The PDK used here is ASAP7 with modified .lib files: the timing, capacitance and power values were changed, while the .lef, .gds and wire RC files are unchanged. All results below are for the modified .lib, and differ from what the original PDK gives.

===== config.mk =====
export PLATFORM = asap7
export DESIGN_NAME = simple_and
export DESIGN_NICKNAME = d
export VERILOG_FILES = /design/src/rtl/simple_and.sv
export SDC_FILE = /design/constraint.sdc
export NUM_CORES = 1
export LEC_CHECK = 0
export ABC_CLOCK_PERIOD_IN_PS = 350
export BUFFER_PORTS_ARGS = -buffer_cell BUFx4_ASAP7_75t_R
export CAP_MARGIN = 20
export CELL_PAD_IN_SITES_DETAIL_PLACEMENT = 2
export CELL_PAD_IN_SITES_GLOBAL_PLACEMENT = 2
export CORE_ASPECT_RATIO = 1.25
export CORE_MARGIN = 1
export CORE_UTILIZATION = 33
export CORNER = TC
export CTS_BUF_LIST = BUFx4_ASAP7_75t_R BUFx8_ASAP7_75t_R
export DETAILED_ROUTE_END_ITERATION = 12
export PLACE_DENSITY = 0.86
export SLEW_MARGIN = 25
export SYNTH_ARGS = -nofsm -noshare
export SYNTH_HDL_FRONTEND = slang
export SYNTH_SLANG_ARGS = --single-unit
export TC_NLDM_LIB_FILES = /design/modified/asap7sc7p5t_AO_RVT_TT_nldm_211120.lib /design/modified/asap7sc7p5t_INVBUF_RVT_TT_nldm_220122.lib /design/modified/asap7sc7p5t_OA_RVT_TT_nldm_211120.lib /design/modified/asap7sc7p5t_SIMPLE_RVT_TT_nldm_211120.lib /design/modified/asap7sc7p5t_SEQ_RVT_TT_nldm_220123.lib

===== constraint.sdc =====
# times in ps, capacitances in fF
create_clock -name clk -period 350 [get_ports clk]
set_input_delay 70 -clock clk [delete_from_list [all_inputs] [get_ports clk]]
set_output_delay 70 -clock clk [all_outputs]
set_load 1 [all_outputs]

===== src/rtl/simple_and.sv =====
// simple_and: bitwise AND gate with a registered observation path.
// f is the combinational AND of x and y. A small monitor registers f,
// flags per-bit rising/falling edges of the registered copy and counts
// the clock edges at which every bit of f is high (saturating counter).
module simple_and #(
  parameter int WIDTH     = 1,
  parameter int CNT_WIDTH = 8
) (
  input  logic                 clk,
  input  logic                 rst_n,
  input  logic [WIDTH-1:0]     x,
  input  logic [WIDTH-1:0]     y,
  output logic [WIDTH-1:0]     f,
  output logic [WIDTH-1:0]     f_q,
  output logic [WIDTH-1:0]     f_rise,
  output logic [WIDTH-1:0]     f_fall,
  output logic [CNT_WIDTH-1:0] hi_cnt
);

  localparam logic [CNT_WIDTH-1:0] CNT_MAX = {CNT_WIDTH{1'b1}};
  localparam logic [CNT_WIDTH-1:0] CNT_ONE = {{(CNT_WIDTH-1){1'b0}}, 1'b1};

  logic [WIDTH-1:0]     f_s;
  logic                 all_high_s;
  logic [CNT_WIDTH-1:0] cnt_next_s;
  logic [WIDTH-1:0]     f_q_r;
  logic [WIDTH-1:0]     f_rise_r;
  logic [WIDTH-1:0]     f_fall_r;
  logic [CNT_WIDTH-1:0] hi_cnt_r;

  // Primary function: zero-latency, independent of clock and reset.
  assign f_s        = x & y;
  assign all_high_s = &f_s;

  // Saturating next count: advance only while all bits are high and not yet at the ceiling.
  always_comb begin
    cnt_next_s = hi_cnt_r;
    if (all_high_s && (hi_cnt_r != CNT_MAX)) begin
      cnt_next_s = hi_cnt_r + CNT_ONE;
    end else begin
      cnt_next_s = hi_cnt_r;
    end
  end

  // Monitor registers: reset wins; edge pulses compare the new sample against the previous f_q.
  always_ff @(posedge clk) begin
    if (!rst_n) begin
      f_q_r    <= {WIDTH{1'b0}};
      f_rise_r <= {WIDTH{1'b0}};
      f_fall_r <= {WIDTH{1'b0}};
      hi_cnt_r <= {CNT_WIDTH{1'b0}};
    end else begin
      f_q_r    <= f_s;
      f_rise_r <= f_s & ~f_q_r;
      f_fall_r <= ~f_s & f_q_r;
      hi_cnt_r <= cnt_next_s;
    end
  end

  assign f      = f_s;
  assign f_q    = f_q_r;
  assign f_rise = f_rise_r;
  assign f_fall = f_fall_r;
  assign hi_cnt = hi_cnt_r;

endmodule


===== asap7_excerpts/config.mk =====
# From asap7/config.mk (excerpt)
# The design's config.mk overrides what is set with ?=.
export DONT_USE_CELLS          = *x1p*_ASAP7* *xp*_ASAP7*
export DONT_USE_CELLS          += SDF* ICG*
export IO_PLACER_H             ?= M4
export IO_PLACER_V             ?= M5
export PLACE_DENSITY ?= 0.60
export MIN_ROUTING_LAYER       ?= M2
export MIN_CLK_ROUTING_LAYER   ?= M4
export MAX_ROUTING_LAYER       ?= M7

===== asap7_excerpts/tech.lef =====
# From asap7/lef/asap7_tech_1x_201209.lef (excerpt)
LAYER M2
  TYPE ROUTING ;
  DIRECTION HORIZONTAL ;
  WIDTH 0.018 ;
  PITCH 0.045 0.036 ;
END M2
LAYER M3
  TYPE ROUTING ;
  DIRECTION VERTICAL ;
  PITCH 0.036 ;
  WIDTH 0.018 ;
END M3
LAYER M4
  TYPE ROUTING ;
  DIRECTION HORIZONTAL ;
  PITCH 0.048 ;
  WIDTH 0.024 ;
END M4
LAYER M5
  TYPE ROUTING ;
  DIRECTION VERTICAL ;
  PITCH 0.048 ;
  WIDTH 0.024 ;
END M5
LAYER M6
  TYPE ROUTING ;
  DIRECTION HORIZONTAL ;
  PITCH 0.064 ;
  WIDTH 0.032 ;
END M6
LAYER M7
  TYPE ROUTING ;
  DIRECTION VERTICAL ;
  PITCH 0.064 ;
  WIDTH 0.032 ;
  TYPE ROUTING ;
  DIRECTION VERTICAL ;
END M7
# From asap7/lef/asap7sc7p5t_28_R_1x_220121a.lef (excerpt)
SITE asap7sc7p5t
  CLASS CORE ;
  SIZE 0.054 BY 0.270 ;
END asap7sc7p5t

===== asap7_excerpts/setRC.tcl =====
# From asap7/setRC.tcl (excerpt)
# kohm/um and fF/um, for estimates until the routed wires are extracted.
set_layer_rc -layer M2 -resistance 4.62311E-02 -capacitance 1.84542E-01
set_layer_rc -layer M3 -resistance 3.63251E-02 -capacitance 1.53955E-01
set_layer_rc -layer M4 -resistance 2.03083E-02 -capacitance 1.89434E-01
set_layer_rc -layer M5 -resistance 1.93005E-02 -capacitance 1.71593E-01
set_layer_rc -layer M6 -resistance 1.18619E-02 -capacitance 1.76146E-01
set_layer_rc -layer M7 -resistance 1.25311E-02 -capacitance 1.47030E-01
set_wire_rc -signal -resistance 3.23151E-02 -capacitance 1.73323E-01
set_wire_rc -clock -resistance 5.13971E-02 -capacitance 1.44549E-01

===== asap7_excerpts/modified/cells.lib =====
/* modified .lib (not the original values) */
/* Excerpt of the modified library that the flow read. Cells: for some kinds of gate, the type with
   the most total area after synthesis of the first run. Some cells of the worst setup path after
   synthesis of the first run are included. Some of that path's arcs have their delay table, with
   only the index points near the path's slews and loads. Of an arc's conditions, only those that
   set its delay on the path are kept. Further tables are examples, with their first few index
   points only. Units and nominal conditions, the same in each file, are given once. Other cells,
   attributes and tables are omitted. */
/* /design/modified/asap7sc7p5t_AO_RVT_TT_nldm_211120.lib (modified) */
library (asap7sc7p5t_AO_RVT_TT_nldm_211120) {
  delay_model : table_lookup;
  capacitive_load_unit (1,ff);
  leakage_power_unit : "1pW";
  time_unit : "1ps";
  voltage_unit : "1V";
  nom_voltage : 0.7;
  lu_table_template (delay_template_7x7_x1) {
    variable_1 : input_net_transition;
    variable_2 : total_output_net_capacitance;
  }
  cell (AOI211x1_ASAP7_75t_R) {
    area : 0.17496;
    leakage_power () {
      value : 141.094;
    }
    pin (Y) {
      direction : output;
      function : "(!A1 * !B * !C) + (!A2 * !B * !C)";
      timing () {
        related_pin : "A1";
        timing_sense : negative_unate;
        timing_type : combinational;
        cell_rise (delay_template_7x7_x1) {
          index_1 ("5, 10, 20");
          index_2 ("0.72, 1.44, 2.88");
          values ( \
            "16.3407, 21.5021, 31.7677", \
            "17.9434, 23.1187, 33.4026", \
            "20.6091, 25.8472, 36.1428" \
          );
        }
      }
    }
    pin (A1) {
      direction : input;
      capacitance : 0.870633;
      rise_capacitance : 0.862163;
      fall_capacitance : 0.870633;
    }
    pin (A2) {
      direction : input;
      capacitance : 0.959361;
      rise_capacitance : 0.94263;
      fall_capacitance : 0.959361;
    }
    pin (B) {
      direction : input;
      capacitance : 0.933512;
      rise_capacitance : 0.918981;
      fall_capacitance : 0.933512;
    }
    pin (C) {
      direction : input;
      capacitance : 1.02204;
      rise_capacitance : 1.02204;
      fall_capacitance : 1.02132;
    }
  }
}
/* /design/modified/asap7sc7p5t_INVBUF_RVT_TT_nldm_220122.lib (modified) */
library (asap7sc7p5t_INVBUF_RVT_TT_nldm_211120) {
  lu_table_template (delay_template_7x7_x1) {
    variable_1 : input_net_transition;
    variable_2 : total_output_net_capacitance;
  }
  power_lut_template (power_template_7x7_x1) {
    variable_1 : input_transition_time;
    variable_2 : total_output_net_capacitance;
  }
  cell (BUFx2_ASAP7_75t_R) {
    area : 0.0729;
    leakage_power () {
      value : 212.825;
    }
    pin (Y) {
      direction : output;
      function : "A";
      timing () {
        related_pin : "A";
        timing_sense : positive_unate;
        timing_type : combinational;
        cell_rise (delay_template_7x7_x1) {
          index_1 ("5, 10, 20");
          index_2 ("1.44, 2.88, 5.76");
          values ( \
            "25.3659, 30.3322, 39.2814", \
            "28.0285, 32.8905, 42.0037", \
            "32.8674, 37.7622, 46.6719" \
          );
        }
      }
    }
    pin (A) {
      direction : input;
      capacitance : 0.443452;
      rise_capacitance : 0.443452;
      fall_capacitance : 0.443411;
    }
  }
  cell (INVx1_ASAP7_75t_R) {
    area : 0.04374;
    leakage_power () {
      value : 78.273;
    }
    pin (Y) {
      direction : output;
      function : "!A";
      timing () {
        related_pin : "A";
        timing_sense : negative_unate;
        timing_type : combinational;
        cell_rise (delay_template_7x7_x1) {
          index_1 ("5, 10, 20");
          index_2 ("0.72, 1.44");
          values ( \
            "8.21951, 11.7111", \
            "10.3522, 13.8229", \
            "13.7959, 18.1696" \
          );
        }
      }
      internal_power () {
        related_pin : "A";
        rise_power (power_template_7x7_x1) {
          index_1 ("5, 10, 20");
          index_2 ("0.72, 1.44, 2.88");
          values ( \
            "0.0802402, 0.0823396, 0.083758", \
            "0.0767164, 0.0786971, 0.0793036", \
            "0.0754809, 0.0767329, 0.0792218" \
          );
        }
      }
    }
    pin (A) {
      direction : input;
      capacitance : 0.731515;
      rise_capacitance : 0.731515;
      fall_capacitance : 0.731183;
    }
  }
}
/* /design/modified/asap7sc7p5t_OA_RVT_TT_nldm_211120.lib (modified) */
library (asap7sc7p5t_OA_RVT_TT_nldm_211120) {
  lu_table_template (delay_template_7x7_x1) {
    variable_1 : input_net_transition;
    variable_2 : total_output_net_capacitance;
  }
  power_lut_template (power_template_7x7_x1) {
    variable_1 : input_transition_time;
    variable_2 : total_output_net_capacitance;
  }
  cell (OA211x2_ASAP7_75t_R) {
    area : 0.11664;
    leakage_power () {
      value : 272.527;
    }
    pin (Y) {
      direction : output;
      function : "(A1 * B * C) + (A2 * B * C)";
      timing () {
        related_pin : "B";
        timing_sense : positive_unate;
        timing_type : combinational;
        when : "(A1 * A2 * C)";
        cell_fall (delay_template_7x7_x1) {
          index_1 ("20, 40, 80");
          index_2 ("1.44, 2.88");
          values ( \
            "43.3467, 47.6917", \
            "51.546, 55.8336", \
            "66.5902, 70.9967" \
          );
        }
      }
      internal_power () {
        related_pin : "C";
        when : "(!A1 * A2 * B)";
        rise_power (power_template_7x7_x1) {
          index_1 ("5, 10, 20");
          index_2 ("1.44, 2.88");
          values ( \
            "0.145961, 0.150755", \
            "0.144432, 0.149334", \
            "0.143343, 0.14787" \
          );
        }
      }
    }
    pin (A1) {
      direction : input;
      capacitance : 0.507616;
      rise_capacitance : 0.502448;
      fall_capacitance : 0.507616;
    }
    pin (A2) {
      direction : input;
      capacitance : 0.537584;
      rise_capacitance : 0.537317;
      fall_capacitance : 0.537584;
    }
    pin (B) {
      direction : input;
      capacitance : 0.409564;
      rise_capacitance : 0.409564;
      fall_capacitance : 0.403051;
    }
    pin (C) {
      direction : input;
      capacitance : 0.420632;
      rise_capacitance : 0.420632;
      fall_capacitance : 0.41169;
    }
  }
}
/* /design/modified/asap7sc7p5t_SIMPLE_RVT_TT_nldm_211120.lib (modified) */
library (asap7sc7p5t_SIMPLE_RVT_TT_nldm_211120) {
  lu_table_template (delay_template_7x7_x1) {
    variable_1 : input_net_transition;
    variable_2 : total_output_net_capacitance;
  }
  cell (AND5x1_ASAP7_75t_R) {
    area : 0.11664;
    leakage_power () {
      value : 150.534;
    }
    pin (Y) {
      direction : output;
      function : "(A * B * C * D * E)";
      timing () {
        related_pin : "A";
        timing_sense : positive_unate;
        timing_type : combinational;
        cell_rise (delay_template_7x7_x1) {
          index_1 ("5, 10");
          index_2 ("5.76, 11.52");
          values ( \
            "57.2666, 81.74", \
            "58.4209, 82.8798" \
          );
        }
      }
    }
    pin (A) {
      direction : input;
      capacitance : 0.603081;
      rise_capacitance : 0.600845;
      fall_capacitance : 0.603081;
    }
    pin (B) {
      direction : input;
      capacitance : 0.547165;
      rise_capacitance : 0.547165;
      fall_capacitance : 0.534667;
    }
    pin (C) {
      direction : input;
      capacitance : 0.546079;
      rise_capacitance : 0.546079;
      fall_capacitance : 0.532217;
    }
    pin (D) {
      direction : input;
      capacitance : 0.547762;
      rise_capacitance : 0.547762;
      fall_capacitance : 0.532662;
    }
    pin (E) {
      direction : input;
      capacitance : 0.590878;
      rise_capacitance : 0.590878;
      fall_capacitance : 0.574605;
    }
  }
  cell (NAND2x2_ASAP7_75t_R) {
    area : 0.1458;
    leakage_power () {
      value : 306.551;
    }
    pin (Y) {
      direction : output;
      function : "(!A) + (!B)";
      timing () {
        related_pin : "A";
        timing_sense : negative_unate;
        timing_type : combinational;
        cell_rise (delay_template_7x7_x1) {
          index_1 ("5, 10");
          index_2 ("1.44, 2.88, 5.76");
          values ( \
            "10.1018, 13.0772, 18.6783", \
            "11.7615, 14.6963, 20.4722" \
          );
        }
      }
    }
    pin (A) {
      direction : input;
      capacitance : 1.96049;
      rise_capacitance : 1.96049;
      fall_capacitance : 1.88449;
    }
    pin (B) {
      direction : input;
      capacitance : 2.08031;
      rise_capacitance : 2.0789;
      fall_capacitance : 2.08031;
    }
  }
  cell (NOR2x1_ASAP7_75t_R) {
    area : 0.08748;
    leakage_power () {
      value : 151.816;
    }
    pin (Y) {
      direction : output;
      function : "(!A * !B)";
      timing () {
        related_pin : "A";
        timing_sense : negative_unate;
        timing_type : combinational;
        cell_rise (delay_template_7x7_x1) {
          index_1 ("5, 10");
          index_2 ("0.72, 1.44, 2.88");
          values ( \
            "11.0154, 14.3454, 20.9054", \
            "12.8, 16.1562, 22.7504" \
          );
        }
      }
    }
    pin (A) {
      direction : input;
      capacitance : 0.881197;
      rise_capacitance : 0.848094;
      fall_capacitance : 0.881197;
    }
    pin (B) {
      direction : input;
      capacitance : 0.895118;
      rise_capacitance : 0.895118;
      fall_capacitance : 0.892945;
    }
  }
  cell (OR4x1_ASAP7_75t_R) {
    area : 0.10206;
    leakage_power () {
      value : 94.1565;
    }
    pin (Y) {
      direction : output;
      function : "(A) + (B) + (C) + (D)";
      timing () {
        related_pin : "C";
        timing_sense : positive_unate;
        timing_type : combinational;
        cell_fall (delay_template_7x7_x1) {
          index_1 ("40, 80");
          index_2 ("0.72, 1.44");
          values ( \
            "65.211, 71.4017", \
            "74.3351, 80.8023" \
          );
        }
      }
    }
    pin (A) {
      direction : input;
      capacitance : 0.51271;
      rise_capacitance : 0.51271;
      fall_capacitance : 0.509548;
    }
    pin (B) {
      direction : input;
      capacitance : 0.474595;
      rise_capacitance : 0.465324;
      fall_capacitance : 0.474595;
    }
    pin (C) {
      direction : input;
      capacitance : 0.471088;
      rise_capacitance : 0.461845;
      fall_capacitance : 0.471088;
    }
    pin (D) {
      direction : input;
      capacitance : 0.48782;
      rise_capacitance : 0.477121;
      fall_capacitance : 0.48782;
    }
  }
  cell (OR5x1_ASAP7_75t_R) {
    area : 0.11664;
    pin (Y) {
      direction : output;
      function : "(A) + (B) + (C) + (D) + (E)";
      timing () {
        related_pin : "E";
        timing_sense : positive_unate;
        timing_type : combinational;
        cell_fall (delay_template_7x7_x1) {
          index_1 ("10, 20, 40, 80");
          index_2 ("0.72, 1.44");
          values ( \
            "70.7258, 77.5975", \
            "73.5905, 80.4702", \
            "78.501, 85.4015", \
            "85.8688, 92.8969" \
          );
        }
      }
    }
    pin (A) {
      direction : input;
      capacitance : 0.444328;
      rise_capacitance : 0.444328;
      fall_capacitance : 0.443155;
    }
    pin (B) {
      direction : input;
      capacitance : 0.403914;
      rise_capacitance : 0.394014;
      fall_capacitance : 0.403914;
    }
    pin (C) {
      direction : input;
      capacitance : 0.402485;
      rise_capacitance : 0.392302;
      fall_capacitance : 0.402485;
    }
    pin (D) {
      direction : input;
      capacitance : 0.403027;
      rise_capacitance : 0.393055;
      fall_capacitance : 0.403027;
    }
    pin (E) {
      direction : input;
      capacitance : 0.435112;
      rise_capacitance : 0.424418;
      fall_capacitance : 0.435112;
    }
  }
}
/* /design/modified/asap7sc7p5t_SEQ_RVT_TT_nldm_220123.lib (modified) */
library (asap7sc7p5t_SEQ_RVT_TT_nldm_220123) {
  lu_table_template (delay_template_7x7) {
    variable_1 : input_net_transition;
    variable_2 : total_output_net_capacitance;
  }
  power_lut_template (passive_power_template_7x1) {
    variable_1 : input_transition_time;
  }
  cell (DFFHQNx1_ASAP7_75t_R) {
    area : 0.2916;
    leakage_power () {
      value : 376.769;
    }
    pin (QN) {
      direction : output;
      function : "IQN";
      timing () {
        related_pin : "CLK";
        timing_sense : non_unate;
        timing_type : rising_edge;
        cell_fall (delay_template_7x7) {
          index_1 ("5, 10, 20");
          index_2 ("2.88, 5.76, 11.52");
          values ( \
            "78.9862, 95.6374, 123.284", \
            "81.3154, 97.9671, 125.607", \
            "85.6988, 102.355, 130.004" \
          );
        }
      }
    }
    pin (CLK) {
      direction : input;
      capacitance : 0.450999;
      rise_capacitance : 0.450744;
      fall_capacitance : 0.450999;
      internal_power () {
        when : "(!D * !QN)";
        fall_power (passive_power_template_7x1) {
          index_1 ("5, 10, 20");
          values ( \
            "0.418901, 0.416396, 0.412089" \
          );
        }
      }
    }
    pin (D) {
      direction : input;
      capacitance : 0.530881;
      rise_capacitance : 0.530881;
      fall_capacitance : 0.527921;
    }
    ff (IQN,IQNN) {
      clocked_on : "CLK";
      next_state : "!D";
    }
  }
}

The following results are with the modified .lib, not the original.
### Cells and area after synthesis of the first run, for the excerpt's cell types

Cells by type:

| cell type | count | area of all instances (um^2) |
|---|---|---|
| DFFHQNx1 | 11 | 3.208 |
| OA211x2 | 6 | 0.700 |
| INVx1 | 13 | 0.569 |
| NOR2x1 | 5 | 0.437 |
| OR4x1 | 4 | 0.408 |
| AOI211x1 | 2 | 0.350 |
| AND5x1 | 2 | 0.233 |
| NAND2x2 | 1 | 0.146 |
| OR5x1 | 1 | 0.117 |
| BUFx2 | 1 | 0.073 |
| other types (11) | 14 | 1.414 |
| all cells | 60 | 7.654 |

### Slew, load and delay along the worst setup path after synthesis of the first run

OpenSTA, ideal clock, no wires.

| start of the path | value |
|---|---|
| kind | register to register |
| launch clock arrival | 0.0 ps |

Arcs:

| cell type | timing arc | edges | input transition (ps) | load (fF) | arc delay (ps) | arrival at the output (ps) |
|---|---|---|---|---|---|---|
| DFFHQNx1 | CLK to QN | rise to fall | 0.0 | 3.43 | 79.8 | 79.8 |
| OR4x1 | C to Y | fall to fall | 51.5 | 0.91 | 69.5 | 149.3 |
| OR5x1 | E to Y | fall to fall | 24.3 | 0.40 | 71.6 | 220.9 |
| OA211x2 | B to Y | fall to fall | 21.2 | 0.53 | 41.1 | 262.0 |

| at the end point | value |
|---|---|
| data arrival time | 262.0 ps |
| required time | 340.6 ps |
| setup slack | 78.6 ps |

The following results are with the modified .lib, not the original.
==> flow_metrics.py, run 1 <==
metrics = {
    "placement": {
        "port_buffers": 15,
        "routabilityCongestion": 0.5033,
        "preCtsSetupSlack_ps": 66.00,
        "dp_cells": 112,
        "dpl.hpwl_um": 134.1,
    },
    "synthesis": {
        "synthFlopType": "DFFHQNx1",
        "yosysSeqAreaShare_pct": 41.90,
        "synth_top_area_share_pct": 41.90,
        "synthMostInstantiatedCell": "INVx1",
        "yosysUniqueCellTypes": 21,
        "synth_area_um2": 7.654,
        "yosys-top-cells-area": "DFFHQNx1 42%, OA211x2 9.1%, INVx1 7.4%",
        "synthCells": 60,
        "yosys_warnings": 1,
        "ys_ff_latch": 11,
        "async_flop_share_pct": 0,
        "synth_fp_nets": 64,
        "synth_top_cell_by_area": "DFFHQNx1",
        "syn_avg_cell_area_um2": 0.1276,
        "netlist_top_cells_count": "13 x INVx1, 11 x DFFHQNx1, 6 x OA211x2, 5 x NOR2x1, 4 x OR4x1",
    },
    "clocking": {
        "clk_latency_ps": 72,
        "postCtsSetupBuffers": 0,
        "clockBufferDepth": 2,
        "numCtsBuffers": 3,
        "htree_levels": 1,
        "clk_pin_slew_worst_paths_ps": 24,
        "cts-root-buf": "BUFx4",
        "clkSinkCount": 11,
        "cts.repair.resized": 0,
        "holdBufCountCts": 0,
        "cts_tree": "built",
    },
    "floorplanning": {
        "design.core.area_um2": 21.88,
        "ioPinCount": 16,
        "die_h_um": 7.384,
        "die_w_um": 6.307,
        "row_count": 19,
        "start_util_pct": 34.97,
        "die_area_um2": 46.57,
    },
    "final_layout": {
        "fillerInstances": 158,
        "area_delta_synth_final_pct": 38.30,
        "multi_input_area_um2": 3.747,
        "nets": 83,
        "diodes": 0,
        "seq_area_um2": 3.208,
        "layout-drive-gt1-share_pct": 41.03,
        "final_cells": 116,
    },
    "worst_setup_path": {
        "crit_type": "reg2out",
        "path_cells": "INVx1 > BUFx4",
        "cp-end-kind": "output pin",
        "critPathArrivalTime_ps": 261,
        "critPathRequiredTime_ps": 280,
        "slowest_delay_ps": 98,
        "cp-start-kind": "register",
        "critical_path_buf_inv_count": 2,
        "path_max_fanout": 6,
        "cp_top_family": "flip-flops",
        "crit_slowest_cell": "DFFHQNx1",
    },
    "timing": {
        "relSlewSlack_pct": 77.66,
        "max_freq_ghz": 3.025,
        "period_share_pct": 94.44,
        "setup_slack_ps": 19.48,
        "setup_tns_ps": 0,
        "setup_viol": 0,
        "finalMaxSlewViolations": 0,
        "period_needed_ps": 330.5,
        "worst_slew_pin_slew_ps": 71.48,
        "clock_skew_ps": 2.310,
        "final_hold_viol_count": 0,
        "rsz0062_at_grt": "false",
    },
    "routing": {
        "ant_nets": 0,
        "drtIter0Drc": 3,
        "avgRoutedWirePerCell_um": 1.509,
        "vias_per_cell": 5.190,
        "num_vias": 602,
        "routed_wl_um": 175,
        "drcViolationCount": 0,
        "drtPass1Iterations": 2,
    },
    "hold_path": {
        "hold_class": "in2reg",
    },
    "power_and_ir_drop": {
        "p_leak_nw": 15.19,
        "peakVddDrop_mv": 1.350,
        "p_per_area_nw_per_um2": 5290,
    },
    "grt": {
        "first_global_vias": 638,
        "grt_util_all_layers_pct": 5.094,
        "grt_max_degree": 11,
        "grt_pass1_wl_um": 291,
        "grt_overflow": 0,
    },
    "flow_run": {
        "maxCapViolations": 0,
    },
    "run_status": {
        "status": "finished, final reports clean",
    },
}
## registers in the layout (all words and copies together) (netlist names)
| signal | count |
|---|---|
| f_fall | 1 |
| f_q | 1 |
| f_rise | 1 |
| hi_cnt | 8 |
## area by class of cell
cell class                      instances  area share [%]
Timing Repair Buffer                   15           14.46
Inverter                               14           5.923
Clock buffer                            3           2.893
Clock inverter                          1          0.5510
Sequential cell                        11           30.30
Multi-Input combinational cell         34           35.40
Tap cell                               38           10.47
## path summary, 6_finish.rpt
kind,cells after the start,slack (ps),to,start
max reg2reg,3,60,hi_cnt[6],hi_cnt[4]
min reg2reg,1,79,f_rise,f_q
min,2,33,f_q,x
max,2,19,hi_cnt[2],hi_cnt[2]
## report_power, final
part	total (mW)	switching, mW	internal (mW)	leakage, nW
clock	0.0224	0.0124	0.00995	0.637
sequential	0.0283	0.000699	0.0276	3.98
combinational	0.00531	0.00323	0.00207	10.6
## cells in the final DEF, fill, tap and decap left out
master / n
INVx1: 13
NAND2x2: 1
OA21x2: 1
OR4x2: 1
OR3x1: 1
AND5x1: 2
OR4x1: 4
AO21x1: 2
AO31x2: 1
OA211x2: 6
NOR2x1: 5
AND3x1: 2
OR5x1: 1
AND4x1: 2
DFFHQNx1: 11
AOI211x1: 2
INVx2: 2
OR2x2: 1
BUFx4: 18
AND2x2: 1
NAND2x1: 1
## worst reg2reg max path: stages (launching register included)
cell and delay, ps:
DFFHQNx1 96, OR4x1 76, OR5x1 73, OA211x2 41
## logic make-up (layout without fill, tap and decap cells)
family	count (synthesis)	after routing	share of synthesized area (%)
DFF	11	11	41.90
and+or+nand+nor	22	22	28.57
AOI/OAI and AO/OA	12	12	20.38
buffers and inverters	15	33	9.143
## metal layers
metal | vias to the layer above | global-route usage, % | wire, um
M3 | 24 | 11.63 | 92
M6 | 0 | 0 | 0
M5 | 0 | 2.310 | 6
M7 | - | 0 | 0
M2 | 323 | 8.562 | 64
M1 | 247 | - | -
M4 | 8 | 2.285 | 11
## stage by stage
| stage | util, % | power [mW] | instance area [um2] | hold slack, ps |
|---|---|---|---|---|
| final | 48.37 | 0.05600 | 10.59 | 33.18 |
| after global routing | 48.37 | 0.05809 | 10.59 | 30.74 |
| after CTS | 48.37 | 0.05666 | 10.59 | 32.27 |
| after detailed placement | 46.70 | 0.03481 | 10.22 | 79.83 |
| after global placement | 46.70 | 0.03464 | 10.22 | 76.23 |
| after floorplan | - | 0.03239 | 7.655 | 71.06 |
Power figures use the tool's default switching activity.
==> run 2: changes to the inputs <==
--- a/config.mk
+++ b/config.mk
@@ -16,6 +16,7 @@
 export CORNER = TC
 export CTS_BUF_LIST = BUFx4_ASAP7_75t_R BUFx8_ASAP7_75t_R
 export DETAILED_ROUTE_END_ITERATION = 12
+export GPL_TIMING_DRIVEN = 0
 export PLACE_DENSITY = 0.86
 export SLEW_MARGIN = 25
 export SYNTH_ARGS = -nofsm -noshare
The following results are with the modified .lib, not the original.
==> run 2 against run 1 <==
Die area unchanged. Final area grew 0.14%. Core utilization is 0.067 points higher. Cell count is the same. Clock power is 8% higher. Maximum frequency grew 2.6%. Critical endpoint unchanged. Largest cell class unchanged. Highest routed layer unchanged.
==> flow_metrics.py, run 2 (synthesis results as in run 1) <==
metrics = {
    "run_status": {
        "status": "finished, final reports clean",
    },
    "timing": {
        "setup_viol": 0,
        "finalMaxSlewViolations": 0,
        "period_needed_ps": 322.1,
        "relSlewSlack_pct": 76.49,
        "clock_skew_ps": 2.040,
        "rsz0062_at_grt": "false",
        "final_hold_viol_count": 0,
        "worst_slew_pin_slew_ps": 75.22,
        "hold_slack_ps": 32.24,
        "setup_tns_ps": 0,
        "max_freq_ghz": 3.105,
        "period_share_pct": 92.03,
    },
    "power_and_ir_drop": {
        "seq_power_share_pct": 49.1,
        "power_mw": 0.05758,
        "p_switching_mw": 0.01541,
        "p_int_mw": 0.04216,
        "p_leak_nw": 15.22,
        "p_per_area_nw_per_um2": 5432,
        "peakVddDrop_mv": 1.965,
        "switching_share_pct": 26.76,
        "p_comb_share_pct": 9.1,
        "clkPwrFrac_pct": 41.8,
    },
    "worst_setup_path": {
        "reg2regPathDepth": 3,
        "critPathArrivalTime_ps": 252,
        "critPathRequiredTime_ps": 280,
        "timing.rr.end": "hi_cnt[6]",
        "crit_type": "reg2out",
        "critical_path_buf_inv_count": 2,
        "cp-start-kind": "register",
        "r2r_setup_slack_ps": 62,
        "cp_top_family": "flip-flops",
        "slowest_delay_ps": 94,
        "path_max_fanout": 6,
        "path_cells": "INVx1 > BUFx4",
        "crit_slowest_cell": "DFFHQNx1",
        "timing.rr.start": "hi_cnt[4]",
        "cp-end-kind": "output pin",
    },
    "routing": {
        "wl_m3_um": 79,
        "avgRoutedWirePerCell_um": 1.414,
        "routed_wl_um": 164,
        "ant_nets": 0,
        "wirelength_m2_um": 64,
        "vias_per_cell": 5.164,
        "drtPass1Iterations": 2,
        "drtIter0Drc": 11,
        "num_vias": 599,
        "drcViolationCount": 0,
        "dr_wl_m4_um": 10,
    },
    "hold_path": {
        "whs_endpoint": "f_q",
        "holdPathStages": 2,
        "min-delay-start": "x",
        "hold_class": "in2reg",
    },
    "final_layout": {
        "area_delta_synth_final_pct": 38.49,
        "most-common-layout-cells": "18 x BUFx4, 13 x INVx1, 11 x DFFHQNx1",
        "diodes": 0,
        "seq_area_um2": 3.208,
        "largest_reg_flops": 8,
        "nets": 83,
        "layout-drive-gt1-share_pct": 41.03,
        "fillerInstances": 166,
        "multi_input_area_um2": 3.747,
        "final_common_cell": "BUFx4",
    },
    "grt": {
        "grt_pass1_wl_um": 288,
        "grt_max_degree": 11,
        "grt_overflow": 0,
        "grt_util_all_layers_pct": 5.109,
        "first_global_vias": 664,
    },
    "clocking": {
        "postCtsSetupBuffers": 0,
        "holdBufCountCts": 0,
        "cts-root-buf": "BUFx4",
        "htree_levels": 1,
        "clk_pin_slew_worst_paths_ps": 22,
        "numCtsBuffers": 3,
        "clockBufferDepth": 2,
        "cts_tree": "built",
        "cts.repair.resized": 0,
        "clk_latency_ps": 72,
        "clkSinkCount": 11,
    },
    "floorplanning": {
        "die_w_um": 6.307,
        "start_util_pct": 34.97,
        "row_count": 19,
        "die_area_um2": 46.57,
        "die_h_um": 7.384,
        "design.core.area_um2": 21.88,
        "ioPinCount": 16,
    },
    "placement": {
        "dpl.hpwl_um": 128.2,
        "routabilityCongestion": 0.5095,
        "port_buffers": 14,
    },
    "flow_run": {
        "maxCapViolations": 0,
    },
}
-- run 2: cell count changes in the layout (fill, tap and decap cells not counted), sizes merged --
cell / change
INV: -1
BUF: +1
-- run 2: final cells by class --
cell class / instances / area share (%)
flip-flops and latches: 11 / 30.26
plain buffers: 1 / 0.6878
well taps: 38 / 10.45
inverters: 14 / 5.915
clock buffers: 4 / 3.851
repair buffers: 14 / 13.48
multi-input cells: 34 / 35.35
-- run 2: how the worst max path moves through the flow --
stage	depth (start not counted)	startpoint	to	slack (ps)
2_1_floorplan	3	hi_cnt[4]	hi_cnt[6]	79
3_3_place_gp	4	x	f	63
6_report	2	hi_cnt[2]	hi_cnt[2]	28
3_5_place_dp	4	x	f	63
4_1_cts	2	hi_cnt[2]	hi_cnt[2]	25
5_1_grt	2	hi_cnt[2]	hi_cnt[2]	18
-- run 2: routing by layer --
metal / global-route usage, % / vias up / part of all wire (%)
M1: - / 247 / -
M3: 10.84 / 28 / 48
M6: 0 / 0 / 0
M4: 2.197 / 12 / 6.1
M2: 8.713 / 312 / 39
M5: 3.369 / 0 / 5.5
M7: 0 / - / 0
-- run 2: through the flow --
stage,setup slack (ps),instance area (um2),utilization (%),std cells
after floorplan,78.62,7.655,-,60
after CTS,24.90,10.60,48.43,116
final,27.89,10.60,48.43,116
after global placement,63.48,10.19,46.57,112
after global routing,17.60,10.60,48.43,116
after detailed placement,63.35,10.19,46.57,112
-- run 2: power by group through the flow --
stage               clock network [mW]  logic [mW]  registers (mW)
floorplan                            0     0.00305          0.0293
global route                    0.0259     0.00554          0.0283
finish                          0.0241     0.00523          0.0283
detailed placement                   0     0.00529          0.0294
CTS                             0.0247     0.00530          0.0283
global placement                     0     0.00521          0.0294
-- run 2: worst reg2reg max path, stage delays in order (launching register included) --
cell,delay [ps]
DFFHQNx1,93
OR4x1,75
OR5x1,74
OA211x2,42
